--- config.mk ---
export PLATFORM = asap7
export DESIGN_NAME = flappy_player
export DESIGN_NICKNAME = d
export VERILOG_FILES = /design/src/rtl/flappy_player.sv
export SDC_FILE = /design/constraint.sdc
export NUM_CORES = 1
export LEC_CHECK = 0
export BUFFER_PORTS_ARGS = -buffer_cell BUFx2_ASAP7_75t_R
export CAP_MARGIN = 40
export CORE_MARGIN = 0.75
export CORE_UTILIZATION = 59
export CORNER = WC
export CTS_CLUSTER_SIZE = 20
export DETAILED_ROUTE_END_ITERATION = 8
export MAX_ROUTING_LAYER = M5
export PLACE_DENSITY = 0.81
export SLEW_MARGIN = 20
export SYNTH_ARGS = -nofsm -noshare
export SYNTH_HDL_FRONTEND = slang
export SYNTH_SLANG_ARGS = --single-unit
--- constraint.sdc ---
# times in ps, capacitances in fF
create_clock -name clk -period 900 [get_ports clk]
set_clock_uncertainty 5 [all_clocks]
set_input_delay 225 -clock clk [delete_from_list [all_inputs] [get_ports clk]]
set_output_delay 225 -clock clk [all_outputs]
set_load 1 [all_outputs]
--- src/rtl/flappy_player.sv ---
// flappy_player: compositor and game-logic stage after the scrolling background.
// Overlays an 8x8 player sprite on the background pixel stream, runs per-frame
// flap/gravity physics, detects sprite-vs-terrain collisions and keeps a score.
//
// Ports:
//   clk, reset          pixel clock, synchronous active-high reset
//   hpos, vpos          current pixel position
//   display_on          active-video flag
//   hsync_in, vsync_in  raw syncs
//   bg_rgb, bg_solid    background colour and terrain mask (same cycle)
//   flap                asynchronous button
//   rgb                 composited colour, registered (1-cycle latency)
//   hsync, vsync        syncs delayed by one cycle to match rgb
//   crashed             high while in the crashed state
//   score               saturating flight score
module flappy_player #(
  parameter int unsigned BIRD_X       = 64,
  parameter int unsigned START_Y      = 120,
  parameter int          FLAP_VEL     = -6,
  parameter int          GRAVITY      = 1,
  parameter int          MAX_FALL     = 7,
  parameter int unsigned FLOOR_Y      = 248,
  parameter int unsigned FRAME_LINE   = 480,
  parameter int unsigned CRASH_FRAMES = 60,
  parameter int unsigned SCORE_FRAMES = 32
) (
  input  logic       clk,
  input  logic       reset,
  input  logic [9:0] hpos,
  input  logic [9:0] vpos,
  input  logic       display_on,
  input  logic       hsync_in,
  input  logic       vsync_in,
  input  logic [2:0] bg_rgb,
  input  logic       bg_solid,
  input  logic       flap,
  output logic [2:0] rgb,
  output logic       hsync,
  output logic       vsync,
  output logic       crashed,
  output logic [7:0] score
);

  localparam int unsigned ScW = $clog2(SCORE_FRAMES + 1);
  localparam int unsigned CrW = $clog2(CRASH_FRAMES + 1);

  localparam logic [1:0] StIdle    = 2'd0;
  localparam logic [1:0] StFlying  = 2'd1;
  localparam logic [1:0] StCrashed = 2'd2;

  localparam logic [9:0]        BirdX     = 10'(BIRD_X);
  localparam logic [7:0]        StartY    = 8'(START_Y);
  localparam logic [7:0]        FloorY    = 8'(FLOOR_Y);
  localparam logic signed [9:0] FloorYS   = 10'(FLOOR_Y);
  localparam logic [9:0]        FrameLine = 10'(FRAME_LINE);
  localparam logic signed [5:0] FlapVel   = 6'(FLAP_VEL);
  localparam logic signed [5:0] MaxFall   = 6'(MAX_FALL);
  localparam logic signed [6:0] MaxFall7  = 7'(MAX_FALL);
  localparam logic signed [6:0] Gravity7  = 7'(GRAVITY);
  localparam logic [ScW-1:0]    ScoreLast = ScW'(SCORE_FRAMES - 1);
  localparam logic [CrW-1:0]    CrashLast = CrW'(CRASH_FRAMES - 1);

  function automatic logic [7:0] sprite_row(input logic [2:0] r);
    logic [7:0] row;
    case (r)
      3'd0:    row = 8'h3C;
      3'd1:    row = 8'h7E;
      3'd2:    row = 8'hFF;
      3'd3:    row = 8'hDB;
      3'd4:    row = 8'hFF;
      3'd5:    row = 8'h7E;
      3'd6:    row = 8'h3C;
      default: row = 8'h18;
    endcase
    return row;
  endfunction

  // State
  logic [1:0]        state_q, state_d;
  logic [7:0]        bird_y_q, bird_y_d;
  logic signed [5:0] vel_q, vel_d;
  logic [7:0]        score_q, score_d;
  logic [ScW-1:0]    frame_cnt_q, frame_cnt_d;
  logic [CrW-1:0]    crash_cnt_q, crash_cnt_d;
  logic              hit_q, hit_d;
  logic              pending_q, pending_d;
  logic [2:0]        sync_q;  // [0],[1] synchronizer, [2] previous for edge detect
  logic [2:0]        rgb_q, rgb_d;
  logic              hsync_q, vsync_q;

  logic frame_tick;
  assign frame_tick = (hpos == 10'd0) && (vpos == FrameLine);

  logic flap_edge;
  assign flap_edge = sync_q[1] & ~sync_q[2];

  // Sprite hit test; the subtractions wrap when outside, so bounds are checked too
  logic [9:0] dx, dy;
  logic       in_x, in_y, opaque;
  logic [7:0] row_bits;
  assign dx       = hpos - BirdX;
  assign dy       = vpos - {2'b00, bird_y_q};
  assign in_x     = (hpos >= BirdX) && (dx < 10'd8);
  assign in_y     = (vpos >= {2'b00, bird_y_q}) && (dy < 10'd8);
  assign row_bits = sprite_row(dy[2:0]);
  assign opaque   = in_x && in_y && row_bits[3'd7 - dx[2:0]] && display_on;

  logic [2:0] sprite_col;
  assign sprite_col = (state_q == StCrashed) ? 3'b100 : 3'b110;

  // Includes a hit written on the tick cycle itself, before the clear
  logic hit_now, hit_eff;
  assign hit_now = opaque & bg_solid;
  assign hit_eff = hit_q | hit_now;

  always_comb begin
    rgb_d     = opaque ? sprite_col : (display_on ? bg_rgb : 3'b000);
    hit_d     = frame_tick ? 1'b0 : hit_eff;
    pending_d = frame_tick ? 1'b0 : (pending_q | flap_edge);
  end

  // Physics
  logic signed [9:0] ny;
  logic signed [6:0] vel_inc;
  assign ny      = $signed({2'b00, bird_y_q}) + $signed({{4{vel_q[5]}}, vel_q});
  assign vel_inc = $signed({vel_q[5], vel_q}) + Gravity7;

  always_comb begin
    state_d     = state_q;
    bird_y_d    = bird_y_q;
    vel_d       = vel_q;
    score_d     = score_q;
    frame_cnt_d = frame_cnt_q;
    crash_cnt_d = crash_cnt_q;
    if (frame_tick) begin
      case (state_q)
        StIdle: begin
          bird_y_d = StartY;
          vel_d    = '0;
          if (pending_q) begin
            state_d     = StFlying;
            vel_d       = FlapVel;
            score_d     = '0;
            frame_cnt_d = '0;
          end
        end
        StFlying: begin
          if (frame_cnt_q == ScoreLast) begin
            frame_cnt_d = '0;
            if (score_q != 8'hFF) score_d = score_q + 8'd1;
          end else begin
            frame_cnt_d = frame_cnt_q + 1'b1;
          end
          if (hit_eff) begin
            state_d     = StCrashed;
            crash_cnt_d = '0;
          end else if (ny >= FloorYS) begin
            state_d     = StCrashed;
            bird_y_d    = FloorY;
            crash_cnt_d = '0;
          end else begin
            bird_y_d = ny[9] ? 8'd0 : ny[7:0];
            if (pending_q)                vel_d = FlapVel;
            else if (vel_inc > MaxFall7)  vel_d = MaxFall;
            else                          vel_d = vel_inc[5:0];
          end
        end
        StCrashed: begin
          if (crash_cnt_q == CrashLast) begin
            state_d     = StIdle;
            bird_y_d    = StartY;
            vel_d       = '0;
            crash_cnt_d = '0;
          end else begin
            crash_cnt_d = crash_cnt_q + 1'b1;
          end
        end
        default: begin
          state_d  = StIdle;
          bird_y_d = StartY;
          vel_d    = '0;
        end
      endcase
    end
  end

  always_ff @(posedge clk) begin
    if (reset) begin
      state_q     <= StIdle;
      bird_y_q    <= StartY;
      vel_q       <= '0;
      score_q     <= '0;
      frame_cnt_q <= '0;
      crash_cnt_q <= '0;
      hit_q       <= 1'b0;
      pending_q   <= 1'b0;
      sync_q      <= '0;
      rgb_q       <= '0;
      hsync_q     <= 1'b0;
      vsync_q     <= 1'b0;
    end else begin
      state_q     <= state_d;
      bird_y_q    <= bird_y_d;
      vel_q       <= vel_d;
      score_q     <= score_d;
      frame_cnt_q <= frame_cnt_d;
      crash_cnt_q <= crash_cnt_d;
      hit_q       <= hit_d;
      pending_q   <= pending_d;
      sync_q      <= {sync_q[1:0], flap};
      rgb_q       <= rgb_d;
      hsync_q     <= hsync_in;
      vsync_q     <= vsync_in;
    end
  end

  assign rgb     = rgb_q;
  assign hsync   = hsync_q;
  assign vsync   = vsync_q;
  assign crashed = (state_q == StCrashed);
  assign score   = score_q;

endmodule

# [Word level (Yosys, flattened, before mapping)]
# Index checks and enable logic that the tools add are counted.
[totals] reg_bits=46 in_bits=30 word_cells=106
[op_classes] addsub=8 n_lt_le_gt_ge=7 n_eq_ne=19 n_mux=34 bitwise=5 reduce_logical=21
[op_table] operator="two-way mux 6 bit" n=11
[op_table] operator="two-way mux 8 bit" n=7
[op_table] operator="one-hot mux 8 bit (2 select lines)" n=2
[op_table] operator="one-hot mux 8 bit (4 select lines)" n=1
[op_table] operator="one-hot mux 6 bit (2 select lines)" n=2
[op_table] operator="less-than comparator 10 x 4 -> 1 bit (second input constant)" n=2
[op_table] operator="one-hot mux 6 bit (3 select lines)" n=1
[op_table] operator="adder 6 x 1 -> 6 bit (second input constant)" n=2
[op_table] operator="adder 9 x 6 -> 10 bit" n=1
[op_table] operator="equality test 10 x 9 -> 1 bit (second input constant)" n=1
[op_table] operator="greater-or-equal comparator 10 x 7 -> 1 bit (second input constant)" n=1
[op_table] operator="greater-or-equal comparator 10 x 8 -> 1 bit" n=1
[op_table] operator="greater-or-equal comparator 10 x 9 -> 1 bit (second input constant)" n=1
[op_table] operator="logical NOT 10 bit" n=1
[op_table] operator="two-way mux 2 bit" n=5
[op_table] operator="inequality test 2 bit (second input constant)" n=5
[op_table] operator="subtractor 10 x 7 -> 10 bit (second input constant)" n=1
[op_table] operator="subtractor 10 x 8 -> 10 bit" n=1
[op_table] operator="equality test 3 bit (second input constant)" n=3
[op_table] operator="AND reduction 3 bit" n=3
[op_table] operator="adder 8 x 1 -> 8 bit (second input constant)" n=1
[op_table] operator="inequality test 8 bit (second input constant)" n=1
[op_table] operator="AND reduction 4 bit" n=2
[op_table] operator="OR reduction 2 bit" n=4
[op_table] operator="other kinds (24)" n=34

# [Depth between registers and ports, before layout]
# Gate-level depths: netlist of run 1.
[logic_depth] word_depth=12 ltp_mapped=16 depth_no_buf=13

# [Worst setup path before layout of run 1]
# OpenSTA, ideal clock, no wires.
[synth_timing] kind="input port to flip-flop" start="in vpos[0]" end="reg crash_cnt_q[0]" setup_ps=8.5 arrival_ps=767.7 setup_slack_ps=118.8 stages=11 cell_sequence="OR2x2 FAx1 FAx1 XNOR2x2 XNOR2x2 OR4x1 OR5x1 OA31x2 AO21x1 OA211x2 BUFx2"
[synth_between] elab_chain_cells=12
[synth_lines] item="start: declaration" line="30" rtl="input logic [9:0] vpos,"
[synth_lines] item="subtractor 10 x 8 -> 10 bit" line="102" rtl="assign dy = vpos - {2'b00, bird_y_q};"
[synth_lines] item="equality test 3 bit (tied with other cells)" line="65" rtl="case (r)"
[synth_lines] item="OR reduction 2 bit (no line)"
[synth_lines] item="one-hot mux 8 bit (4 select lines)" line="65"
[synth_lines] item="binary-select mux 1 bit (select 3 bit)" line="106" rtl="assign opaque = in_x && in_y && row_bits[3'd7 - dx[2:0]] && display_on;"
[synth_lines] item="two-way mux 1 bit (not written as such)" line="106"
[synth_lines] item="logical AND 1 bit (2 in series)" line="106"
[synth_lines] item="bitwise AND 1 bit" line="113" rtl="assign hit_now = opaque & bg_solid;"
[synth_lines] item="OR 1 bit" line="114" rtl="assign hit_eff = hit_q | hit_now;"
[synth_lines] item="inequality test 3 bit (no line) or two-way mux 6 bit (tied branches)"
[synth_lines] item="AND reduction 3 bit (no line) or one-hot mux 6 bit (2 select lines) (tied branches)"
[synth_lines] item="end signal: assignment" line="207" rtl="crash_cnt_q <= crash_cnt_d;"
[synth_lines] item="end: declaration" line="84" rtl="logic [CrW-1:0] crash_cnt_q, crash_cnt_d;"
# Several ways; a longest one is shown, not always the timed one. The select of a mux whose other input is x is not followed.
# A chain may end at the register's enable or synchronous reset.

# [Worst setup path after layout of run 1]
[layout_timing] start="reg vel_q[0]" end="reg bird_y_q[1]"
[layout_between] elab_chain_cells=5
[layout_lines] item="start: declaration" line="81" rtl="logic signed [5:0] vel_q, vel_d;"
[layout_lines] item="start signal: assignment" line="204" rtl="vel_q <= vel_d;"
[layout_lines] item="adder 9 x 6 -> 10 bit *" line="125" rtl="assign ny = $signed({2'b00, bird_y_q}) + $signed({{4{vel_q[5]}}, vel_q});"
[layout_lines] item="greater-or-equal comparator 10 x 9 -> 1 bit or two-way mux 8 bit (tied branches)" line="157, 162"
[layout_lines] item="two-way mux 8 bit *" line="157" rtl="end else if (ny >= FloorYS) begin"
[layout_lines] item="two-way mux 8 bit *" line="154" rtl="if (hit_eff) begin"
[layout_lines] item="one-hot mux 8 bit (2 select lines) *" line="136" rtl="case (state_q)"
[layout_lines] item="end signal: assignment" line="190" rtl="bird_y_q <= StartY;"
[layout_lines] item="end signal: assignment" line="203" rtl="bird_y_q <= bird_y_d;"
[layout_lines] item="end: declaration" line="80" rtl="logic [7:0] bird_y_q, bird_y_d;"
# Mark *: on every way between the ends. The rest lies on a longest branch, timed or not. The select of a mux whose other input is x is not followed.

==> metrics.txt, run 1 <==
hold crit path type=reg -> reg; number of max-cap violations=0; htree depth=2; Max VDD drop=0.666 mV; CP max-delay cell=DFFHQNx1; Achievable Freq=1290 MHz; CP Launch Type=register; Setup Fix Bufs, Post-CTS=0; wire per inst=1.69 µm; gr usage total=0.126; Layout Nets=473; min setup slack post-route=124 ps; n_diodes=0; Post-Syn Area=48.8 µm²; slowest stage delay, CP=128 ps; Worst-path clk slew=67 ps; GP Congestion=0.583; io pins=44; final WL=855 µm; DRT Pass-1 Iters=4; Setup crit end kind=register; fraction of layout cells with a size suffix above 1=0.317; grt ovf=0; largest net degree at the start of global routing=35; share of total power in the clock network=0.369; most common flop cell mapped by yosys=DFFHQNx1; status=finished, final reports clean; critical path peak fanout=7; Core Area=80.8 µm²; final setup violation count=0; first-pass GRT wire length=1470 µm; hold slack=66.3 ps; max_slew headroom=0.258; Sw Ratio=0.232; CP bufs+invs=2; drt first-iter violations=95; CTS buffer count=5; ys async rst share=0; pwr dens=1720 nW/µm²; Die Y=10.6 µm; final hold vios=0; port bufs=43; Clk Latency, worst-skew pair=86 ps; DR vias/cell=7.16; Syn Nets=441; cell mode on critical path=FAx1; CP delay by family, top=compound AO/OA/AOI/OAI gates; CP Cell Sequence=NOR2x1 > FAx1 > INVx1 > FAx1 > FAx1 > INVx1 > OA22x2 > AO221x1 > OAI21x1 > AO32x1 > AO21x1 > OR5x1 > NAND2x2; via count=3614; setup total negative slack=0 ps; pre-CTS WS=89.6 ps; Worst-Margin Slew=237 ps; unrepaired setup endpoints after global routing=false; FF+latch count, synth=46; largest cells by area after synthesis=DFFHQNx1 (27%), AO21x1 (7.2%), OR3x1 (4.8%); Initial Util=0.604; row count=33; CTS max path bufs=2; Synth area leader=DFFHQNx1; Synth Instances=406; P&R area growth vs syn=9.74%; min cycle time layout=776 ps; FF-to-FF setup slack=124 ps; Die W=10.6 µm; root buffer cell=BUFx2; post-synth top area share=0.275; Comb pwr share=0.110; area of the die=112 µm²; sequential area share after synthesis=0.275; Final Power=0.0921 mW; sw power=0.0214 mW; CP Class=reg -> reg; DRT antenna net count=0; CP required=958 ps; Mean Syn Cell Area=0.120 µm²; post_cts resized=0; hold_buf cts=0; Cell variety after synth=38; leakage=686 nW; Cell Int Power=0.0700 mW; Flop pwr share=0.521; Final Slew Violations=0; DP Wirelength=666 µm; Yosys Warn Count=1; number of global-route vias before repair=3513; critical path arrival=834 ps; TritonCTS clock tree=done; drt drc=0; CTS sink cnt=46; Final period util=0.862
-- worst paths after layout --
| check | from | to | cells after the start |
|---|---|---|---|
| worst min-delay path | sync_q[0]$_SDFF_PP0_ | sync_q[1]$_SDFF_PP0_ | 1 |
| worst min register to register | sync_q[0]$_SDFF_PP0_ | sync_q[1]$_SDFF_PP0_ | 1 |
| worst max register to register | vel_q[0]$_SDFFE_PP0P_ | bird_y_q[1]$_SDFFE_PP0P_ | 13 |
| worst max-delay path | vel_q[0]$_SDFFE_PP0P_ | bird_y_q[1]$_SDFFE_PP0P_ | 13 |
-- flip-flops by register name, summed over array words and instances (netlist names) --
signal and flops:
bird_y_q 8, vel_q 6, vsync 1, frame_cnt_q 6, score 8, crash_cnt_q 6, hsync 1, rgb 3
hit_q 1, pending_q 1, sync_q 3, state_q 2
-- power groups by stage --
| stage | clock network (mW) | logic, mW | registers [mW] |
|---|---|---|---|
| finish | 0.0339 | 0.0102 | 0.0480 |
| CTS | 0.0342 | 0.0102 | 0.0480 |
| floorplan | 0 | 0.00719 | 0.0499 |
| detailed placement | 0 | 0.0101 | 0.0500 |
| global route | 0.0356 | 0.0106 | 0.0480 |
| global placement | 0 | 0.00999 | 0.0500 |
-- placed cells by master (no fill, tap or decap), types with 3 or more instances in the layout --
| master | Yosys | final |
|---|---|---|
| AO22x1 | 5 | 5 |
| OR4x1 | 10 | 10 |
| BUFx2 | 18 | 51 |
| INVx1 | 49 | 49 |
| AO21x1 | 40 | 40 |
| FAx1 | 5 | 5 |
| XNOR2x2 | 14 | 14 |
| NOR2x1 | 22 | 22 |
| OR3x1 | 27 | 27 |
| NOR3x1 | 3 | 3 |
| AND3x1 | 18 | 18 |
| OA22x2 | 3 | 3 |
| AO221x1 | 10 | 10 |
| XOR2x2 | 4 | 4 |
| OR2x2 | 17 | 17 |
| AND4x1 | 9 | 9 |
| DFFHQNx1 | 46 | 46 |
| OA21x2 | 13 | 13 |
| OR5x1 | 8 | 8 |
| MAJx2 | 5 | 5 |
| AND2x2 | 14 | 14 |
| AOI21x1 | 15 | 15 |
| NAND2x1 | 17 | 17 |
| OA211x2 | 9 | 9 |
| OAI21x1 | 7 | 7 |
-- synthesized netlist by cell type (2+ instances only) --
cell type,n
XNOR2x2,14
OR5x1,8
MAJx2,5
OR3x1,27
AO221x1,10
NOR3x1,3
NAND2x2,2
AOI21x1,15
BUFx2,18
OR2x2,17
OA21x2,13
AND3x1,18
INVx1,49
AND4x1,9
AO21x1,40
NAND3x1,2
OAI21x1,7
OR4x1,10
DFFHQNx1,46
OA211x2,9
BUFx3,2
FAx1,5
NOR2x1,22
AND2x2,14
AOI221x1,2
OA22x2,3
NAND2x1,17
XOR2x2,4
AO22x1,5
AOI211x1,2
-- layer usage --
metal / up-vias / track usage / routed length, µm
M5: 0 / 0.0265 / 29
M7: - / - / 0
M4: 42 / 0.0196 / 53
M3: 160 / 0.205 / 434
M2: 1932 / 0.217 / 337
M6: 0 / - / 0
M1: 1480 / - / -
-- layout make-up --
type,instances,area [µm²]
clock inverter,1,0.102
sequential,46,13.4
multi-input combinational,290,31.6
inverter,49,2.14
timing repair buffer,46,3.35
fill,467,27.3
clock buffer,7,1.01
tap,66,1.92
-- cell families after synthesis --
kind of cell,synth area share
AND/OR/NAND/NOR,0.299
adder cells (fa/ha/maj),0.0344
buffers and inverters,0.0774
flip-flops,0.275
XOR/XNOR,0.0592
AO/OA/AOI/OAI,0.255
-- stage by stage --
step	util	std cells	instance area, µm²
2_1_floorplan	-	406	48.8
3_3_place_gp	0.649	497	52.4
3_5_place_dp	0.649	497	52.4
4_1_cts	0.663	505	53.6
5_1_grt	0.663	505	53.6
6_report	0.663	505	53.6
Power figures use the tool's default switching activity.
==> run 2: changes to the inputs <==
--- a/config.mk
+++ b/config.mk
@@ -5,15 +5,16 @@
 export SDC_FILE = /design/constraint.sdc
 export NUM_CORES = 1
 export LEC_CHECK = 0
+export ABC_AREA = 1
 export BUFFER_PORTS_ARGS = -buffer_cell BUFx2_ASAP7_75t_R
 export CAP_MARGIN = 40
 export CORE_MARGIN = 0.75
-export CORE_UTILIZATION = 59
+export CORE_UTILIZATION = 60
 export CORNER = WC
 export CTS_CLUSTER_SIZE = 20
 export DETAILED_ROUTE_END_ITERATION = 8
 export MAX_ROUTING_LAYER = M5
-export PLACE_DENSITY = 0.81
+export PLACE_DENSITY_LB_ADDON = 0.1
 export SLEW_MARGIN = 20
 export SYNTH_ARGS = -nofsm -noshare
 export SYNTH_HDL_FRONTEND = slang
==> run 2 against run 1 <==
Die area grew 10%. Via count grew 12%. Clock power grew 17%. Worst setup slack lost 32 ps. Count of clock-buffer cells in the layout is the same. Combinational power grew 34%. Total power grew 10%. Highest routed layer unchanged.
==> metrics.txt, run 2 <==
P&R area growth vs syn=10.3%; number of global-route vias before repair=3842; number of max-cap violations=0; DRT antenna net count=0; FF+latch count, synth=46; drt drc=0; hold slack=67.5 ps; final hold vios=0; Synth area leader=DFFHQNx1; Setup Fix Bufs, Post-CTS=0; Mean Syn Cell Area=0.114 µm²; via count=4039; drt first-iter violations=32; largest cells by area after synthesis=DFFHQNx1 (24%), OAI21x1 (10%), AOI21x1 (10%); CP bufs+invs=3; CP delay by family, top=simple AND/OR/NAND/NOR gates; Initial Util=0.612; htree depth=2; unrepaired setup endpoints after global routing=false; Setup crit end kind=register; critical path arrival=861 ps; GP Congestion=0.583; CP max-delay cell=FAx1; sequential area share after synthesis=0.241; Cell variety after synth=31; post_cts resized=0; Final Slew Violations=0; Final Cell Area=61.3 µm²; DR vias/cell=6.72; Yosys Warn Count=1; Syn Nets=524; busiest grt layer=M2; CP Cell Sequence=BUFx2 > NOR2x1 > INVx2 > FAx1 > FAx1 > XNOR2x2 > AND2x2 > INVx1 > OAI21x1 > NAND2x1 > NOR3x1 > NAND3x1 > OAI21x1 > OAI21x1 > NAND3x1 > AOI21x1; Core Area=90.8 µm²; DP Wirelength=823 µm; Max VDD drop=0.923 mV; CP Launch Type=input port; Post-Syn Area=55.6 µm²; ys async rst share=0; hold_buf cts=0; Die W=11.1 µm; root buffer cell=BUFx2; fraction of layout cells with a size suffix above 1=0.237; TritonCTS clock tree=done; leakage=752 nW; first-pass GRT wire length=1670 µm; min cycle time layout=808 ps; CTS sink cnt=46; Clk Latency, worst-skew pair=87 ps; post-synth top area share=0.241; Worst-path clk slew=72 ps; Post-synth top cells=INVx1 (84), OAI21x1 (50), AOI21x1 (49); Synth Instances=489; cell mode on critical path=OAI21x1; fill count=514; pwr dens=1650 nW/µm²; final WL=998 µm; Layout Nets=565; Worst-Margin Slew=218 ps; Die Y=11.1 µm; area of the die=124 µm²; M2 Usage GRT=0.241; status=finished, final reports clean; most common cell in the synthesized netlist=INVx1; largest net degree at the start of global routing=23; slowest stage delay, CP=121 ps; pre-CTS WS=4.65 ps; CTS max path bufs=2; setup total negative slack=0 ps; wire per inst=1.66 µm; grt ovf=0; max_slew headroom=0.319; commonest non-fill, non-tap cell in the layout=INVx1; M4 usage=0.0209; port bufs=43; row count=35; CP required=953 ps; critical path peak fanout=6; hold crit path type=reg -> reg; DP Area=59.8 µm²; final setup violation count=0; CP Class=in -> reg; Achievable Freq=1240 MHz; GR Layer Usage M3=0.213; Final period util=0.898; io pins=44; most common flop cell mapped by yosys=DFFHQNx1; min setup slack post-route=92.0 ps; most frequent cells in the layout=INVx1 (84), BUFx2 (52), OAI21x1 (50); n_diodes=0; gr usage total=0.132; CTS buffer count=5; DRT Pass-1 Iters=2
run 2: changes by cell type after synthesis, moves of 19 or more:
cell,delta
OAI21x1,+43
INVx1,+35
AOI21x1,+34
AO21x1,-22
NOR2x1,+21
NAND2x1,+19
run 2: final timing paths:
path / startpoint / cells after the start / end / slack (ps)
hold / removal: sync_q[0]$_SDFF_PP0_ / 1 / sync_q[1]$_SDFF_PP0_ / 68
setup reg to reg: bird_y_q[0]$_SDFFE_PP0P_ / 15 / vel_q[2]$_SDFFE_PP0P_ / 128
hold reg to reg: sync_q[0]$_SDFF_PP0_ / 1 / sync_q[1]$_SDFF_PP0_ / 68
setup / recovery: vpos[0] / 16 / vel_q[2]$_SDFFE_PP0P_ / 92
run 2: layer usage:
layer | part of all wire | routed length [µm]
M7 | 0 | 0
M6 | 0 | 0
M5 | 0.014 | 14
M4 | 0.083 | 83
M3 | 0.50 | 498
M2 | 0.40 | 402
run 2: stage by stage:
step           std cells  utilization  power (mW)
2_1_floorplan        489            -      0.0599
3_3_place_gp         593        0.658      0.0635
3_5_place_dp         593        0.658      0.0636
4_1_cts              601        0.675       0.102
5_1_grt              601        0.675       0.104
6_report             601        0.675       0.101
run 2: cells by family after synthesis:
| logic type | count (synthesis) | synth area share |
|---|---|---|
| and+or+nand+nor | 177 | 0.315 |
| xor gates and xnor gates | 14 | 0.0407 |
| DFF | 46 | 0.241 |
| AOI/OAI and AO/OA | 140 | 0.282 |
| buffers and inverters | 106 | 0.100 |
| adders and majority gates | 6 | 0.0207 |
run 2: report_power, final:
group	switching [mW]	internal [mW]	leakage, nW
Clock	0.0169	0.0227	26.4
Sequential	0.000204	0.0477	121
Combinational	0.00775	0.00536	605
Total	0.0248	0.0758	752
run 2: final cells by class:
type	instances	area [µm²]	area share
Inverter	92	4.16	0.0678
Sequential cell	46	13.4	0.219
Multi-Input combinational cell	337	36.6	0.597
Tap cell	70	2.04	0.0333
Clock buffer	7	1.24	0.0202
Clock inverter	1	0.321	0.00523
Timing Repair Buffer	48	3.54	0.0578
run 2: worst register-to-register path: cells and delay by family, from the launching register on:
family | cells | stage delay (ps)
adders and majority gates | 2 | 173
xor gates and xnor gates | 1 | 65
and+or+nand+nor | 6 | 189
AOI/OAI and AO/OA | 4 | 152
DFF | 1 | 123
buffers and inverters | 2 | 40
==> run 3: changes to the inputs <==
--- a/config.mk
+++ b/config.mk
@@ -11,8 +11,10 @@
 export CORE_MARGIN = 0.75
 export CORE_UTILIZATION = 60
 export CORNER = WC
+export CTS_BUF_LIST = BUFx8_ASAP7_75t_R
 export CTS_CLUSTER_SIZE = 20
 export DETAILED_ROUTE_END_ITERATION = 8
+export GPL_TIMING_DRIVEN = 1
 export MAX_ROUTING_LAYER = M5
 export PLACE_DENSITY_LB_ADDON = 0.1
 export SLEW_MARGIN = 20
==> run 3 against run 2 <==
Design area down 0.31%. Maximum frequency fell by 1.9%. Global-route usage grew 0.083 points. Sequential power about the same. Sequential cell count did not move. Critical path type unchanged. Highest routed layer unchanged.
==> metrics.txt, run 3 (same netlist as run 2, synthesis figures left out) <==
Setup Fix Bufs, Post-CTS=0; critical path peak fanout=6; hold slack=69.6 ps; unrepaired setup endpoints after global routing=false; cell mode on critical path=OAI21x1; CP required=939 ps; CP bufs+invs=3; Final Power=0.0960 mW; most frequent cells in the layout=INVx1 (84), OAI21x1 (50), AOI21x1 (49); Die W=11.1 µm; area of the die=124 µm²; CP max-delay cell=FAx1; drt drc=0; Achievable Freq=1210 MHz; Sw Ratio=0.266; placed cells=593; Cell Count, Final, Fillers Out=601; Cell Int Power=0.0697 mW; final hold vios=0; leakage=747 nW; CP delay by family, top=simple AND/OR/NAND/NOR gates; htree depth=2; Setup crit end kind=register; CTS buffer count=5; Worst-path clk slew=28 ps; critical path arrival=862 ps; Core Area=90.8 µm²; final WL=998 µm; root buffer cell=BUFx8; Worst Hold End=sync_q[1]$_SDFF_PP0_; io pins=44; hold crit path type=reg -> reg; fraction of layout cells with a size suffix above 1=0.237; utilization after layout=0.673; share of total power in the clock network=0.355; post_cts resized=0; n_diodes=0; number of global-route vias before repair=3864; min cycle time layout=824 ps; setup total negative slack=0 ps; DP Wirelength=823 µm; CP Class=in -> reg; CP Cell Sequence=BUFx2 > NOR2x1 > INVx2 > FAx1 > FAx1 > XNOR2x2 > AND2x2 > INVx1 > OAI21x1 > NAND2x1 > NOR3x1 > NAND3x1 > OAI21x1 > OAI21x1 > NAND3x1 > AOI21x1; TritonCTS clock tree=done; drt first-iter violations=41; hold_buf cts=0; status=finished, final reports clean; Final period util=0.915; grt ovf=0; Layout Nets=565; final setup violation count=0; Comb pwr share=0.143; pwr dens=1570 nW/µm²; CTS max path bufs=2; GP Congestion=0.583; Max VDD drop=0.874 mV; Clk Latency, worst-skew pair=70 ps; commonest non-fill, non-tap cell in the layout=INVx1; Flop pwr share=0.502; via count=4025; Reg-to-Reg End=vel_q[2]$_SDFFE_PP0P_; CTS sink cnt=46; Worst-Margin Slew=213 ps; sw power=0.0256 mW; WHS Path Cells=1; Final Slew Violations=0; max_slew headroom=0.334; DR vias/cell=6.70; port bufs=43; P&R area growth vs syn=9.96%; Initial Util=0.612; DRT antenna net count=0; FF-to-FF setup slack=140 ps; first-pass GRT wire length=1680 µm; Die Y=11.1 µm; slowest stage delay, CP=121 ps; CP Launch Type=input port; wire per inst=1.66 µm; DRT Pass-1 Iters=4; gr usage total=0.133; number of max-cap violations=0; r2r worst-path depth=15; largest net degree at the start of global routing=23; r2r startpoint=bird_y_q[0]$_SDFFE_PP0P_; row count=35; worst hold start=sync_q[0]$_SDFF_PP0_
## run 3: cell count changes in the layout (fill, tap and decap cells not counted)
cell    previous run  this run
BUFx2             52        47
BUFx24             2         0
BUFx8              0         5
INVx4              0         2
## run 3: layout make-up
type	count	area, µm²
sequential	46	13.4
inverter	92	4.16
timing repair buffer	48	3.54
tap	70	2.04
multi-input combinational	337	36.6
clock buffer	5	0.875
fill	514	29.7
clock inverter	3	0.496
## run 3: power groups by stage
stage / registers, mW / logic (mW) / clock network [mW]
floorplan: 0.0500 / 0.00996 / 0
global placement: 0.0500 / 0.0136 / 0
detailed placement: 0.0500 / 0.0136 / 0
CTS: 0.0483 / 0.0137 / 0.0343
global route: 0.0482 / 0.0144 / 0.0358
finish: 0.0482 / 0.0137 / 0.0341
## run 3: worst reg2reg max path, delay by kind of cell, from the launching register on
kind | cells | stage delay (ps)
XOR/XNOR | 1 | 65
AO/OA/AOI/OAI | 4 | 153
adder cells (fa/ha/maj) | 2 | 173
flip-flops | 1 | 111
buffers and inverters | 2 | 39
AND/OR/NAND/NOR | 6 | 190
## run 3: worst max-delay path by stage
stage               depth (start not counted)                        to  startpoint  slack [ps]
floorplan                                  16  bird_y_q[1]$_SDFFE_PP0P_     vpos[0]          47
finish                                     16     vel_q[2]$_SDFFE_PP0P_     vpos[0]          76
global route                               16     vel_q[2]$_SDFFE_PP0P_     vpos[0]          41
detailed placement                         16     vel_q[2]$_SDFFE_PP0P_     vpos[0]           5
CTS                                        16     vel_q[2]$_SDFFE_PP0P_     vpos[0]          77
global placement                           16     vel_q[2]$_SDFFE_PP0P_     vpos[0]          16
## run 3: stage by stage
stage | worst slack [ps] | instance area [µm²]
2_1_floorplan | 46.7 | 55.6
3_3_place_gp | 15.9 | 59.8
3_5_place_dp | 4.65 | 59.8
4_1_cts | 76.8 | 61.1
5_1_grt | 41.0 | 61.1
6_report | 76.4 | 61.1
## run 3: metal layers
metal | track usage | routed length [µm] | vias to the layer above
M3 | 0.213 | 499 | 186
M5 | 0.0187 | 16 | 0
M1 | - | - | 1663
M2 | 0.242 | 401 | 2158
M4 | 0.0199 | 79 | 18
M7 | - | 0 | -
M6 | - | 0 | 0
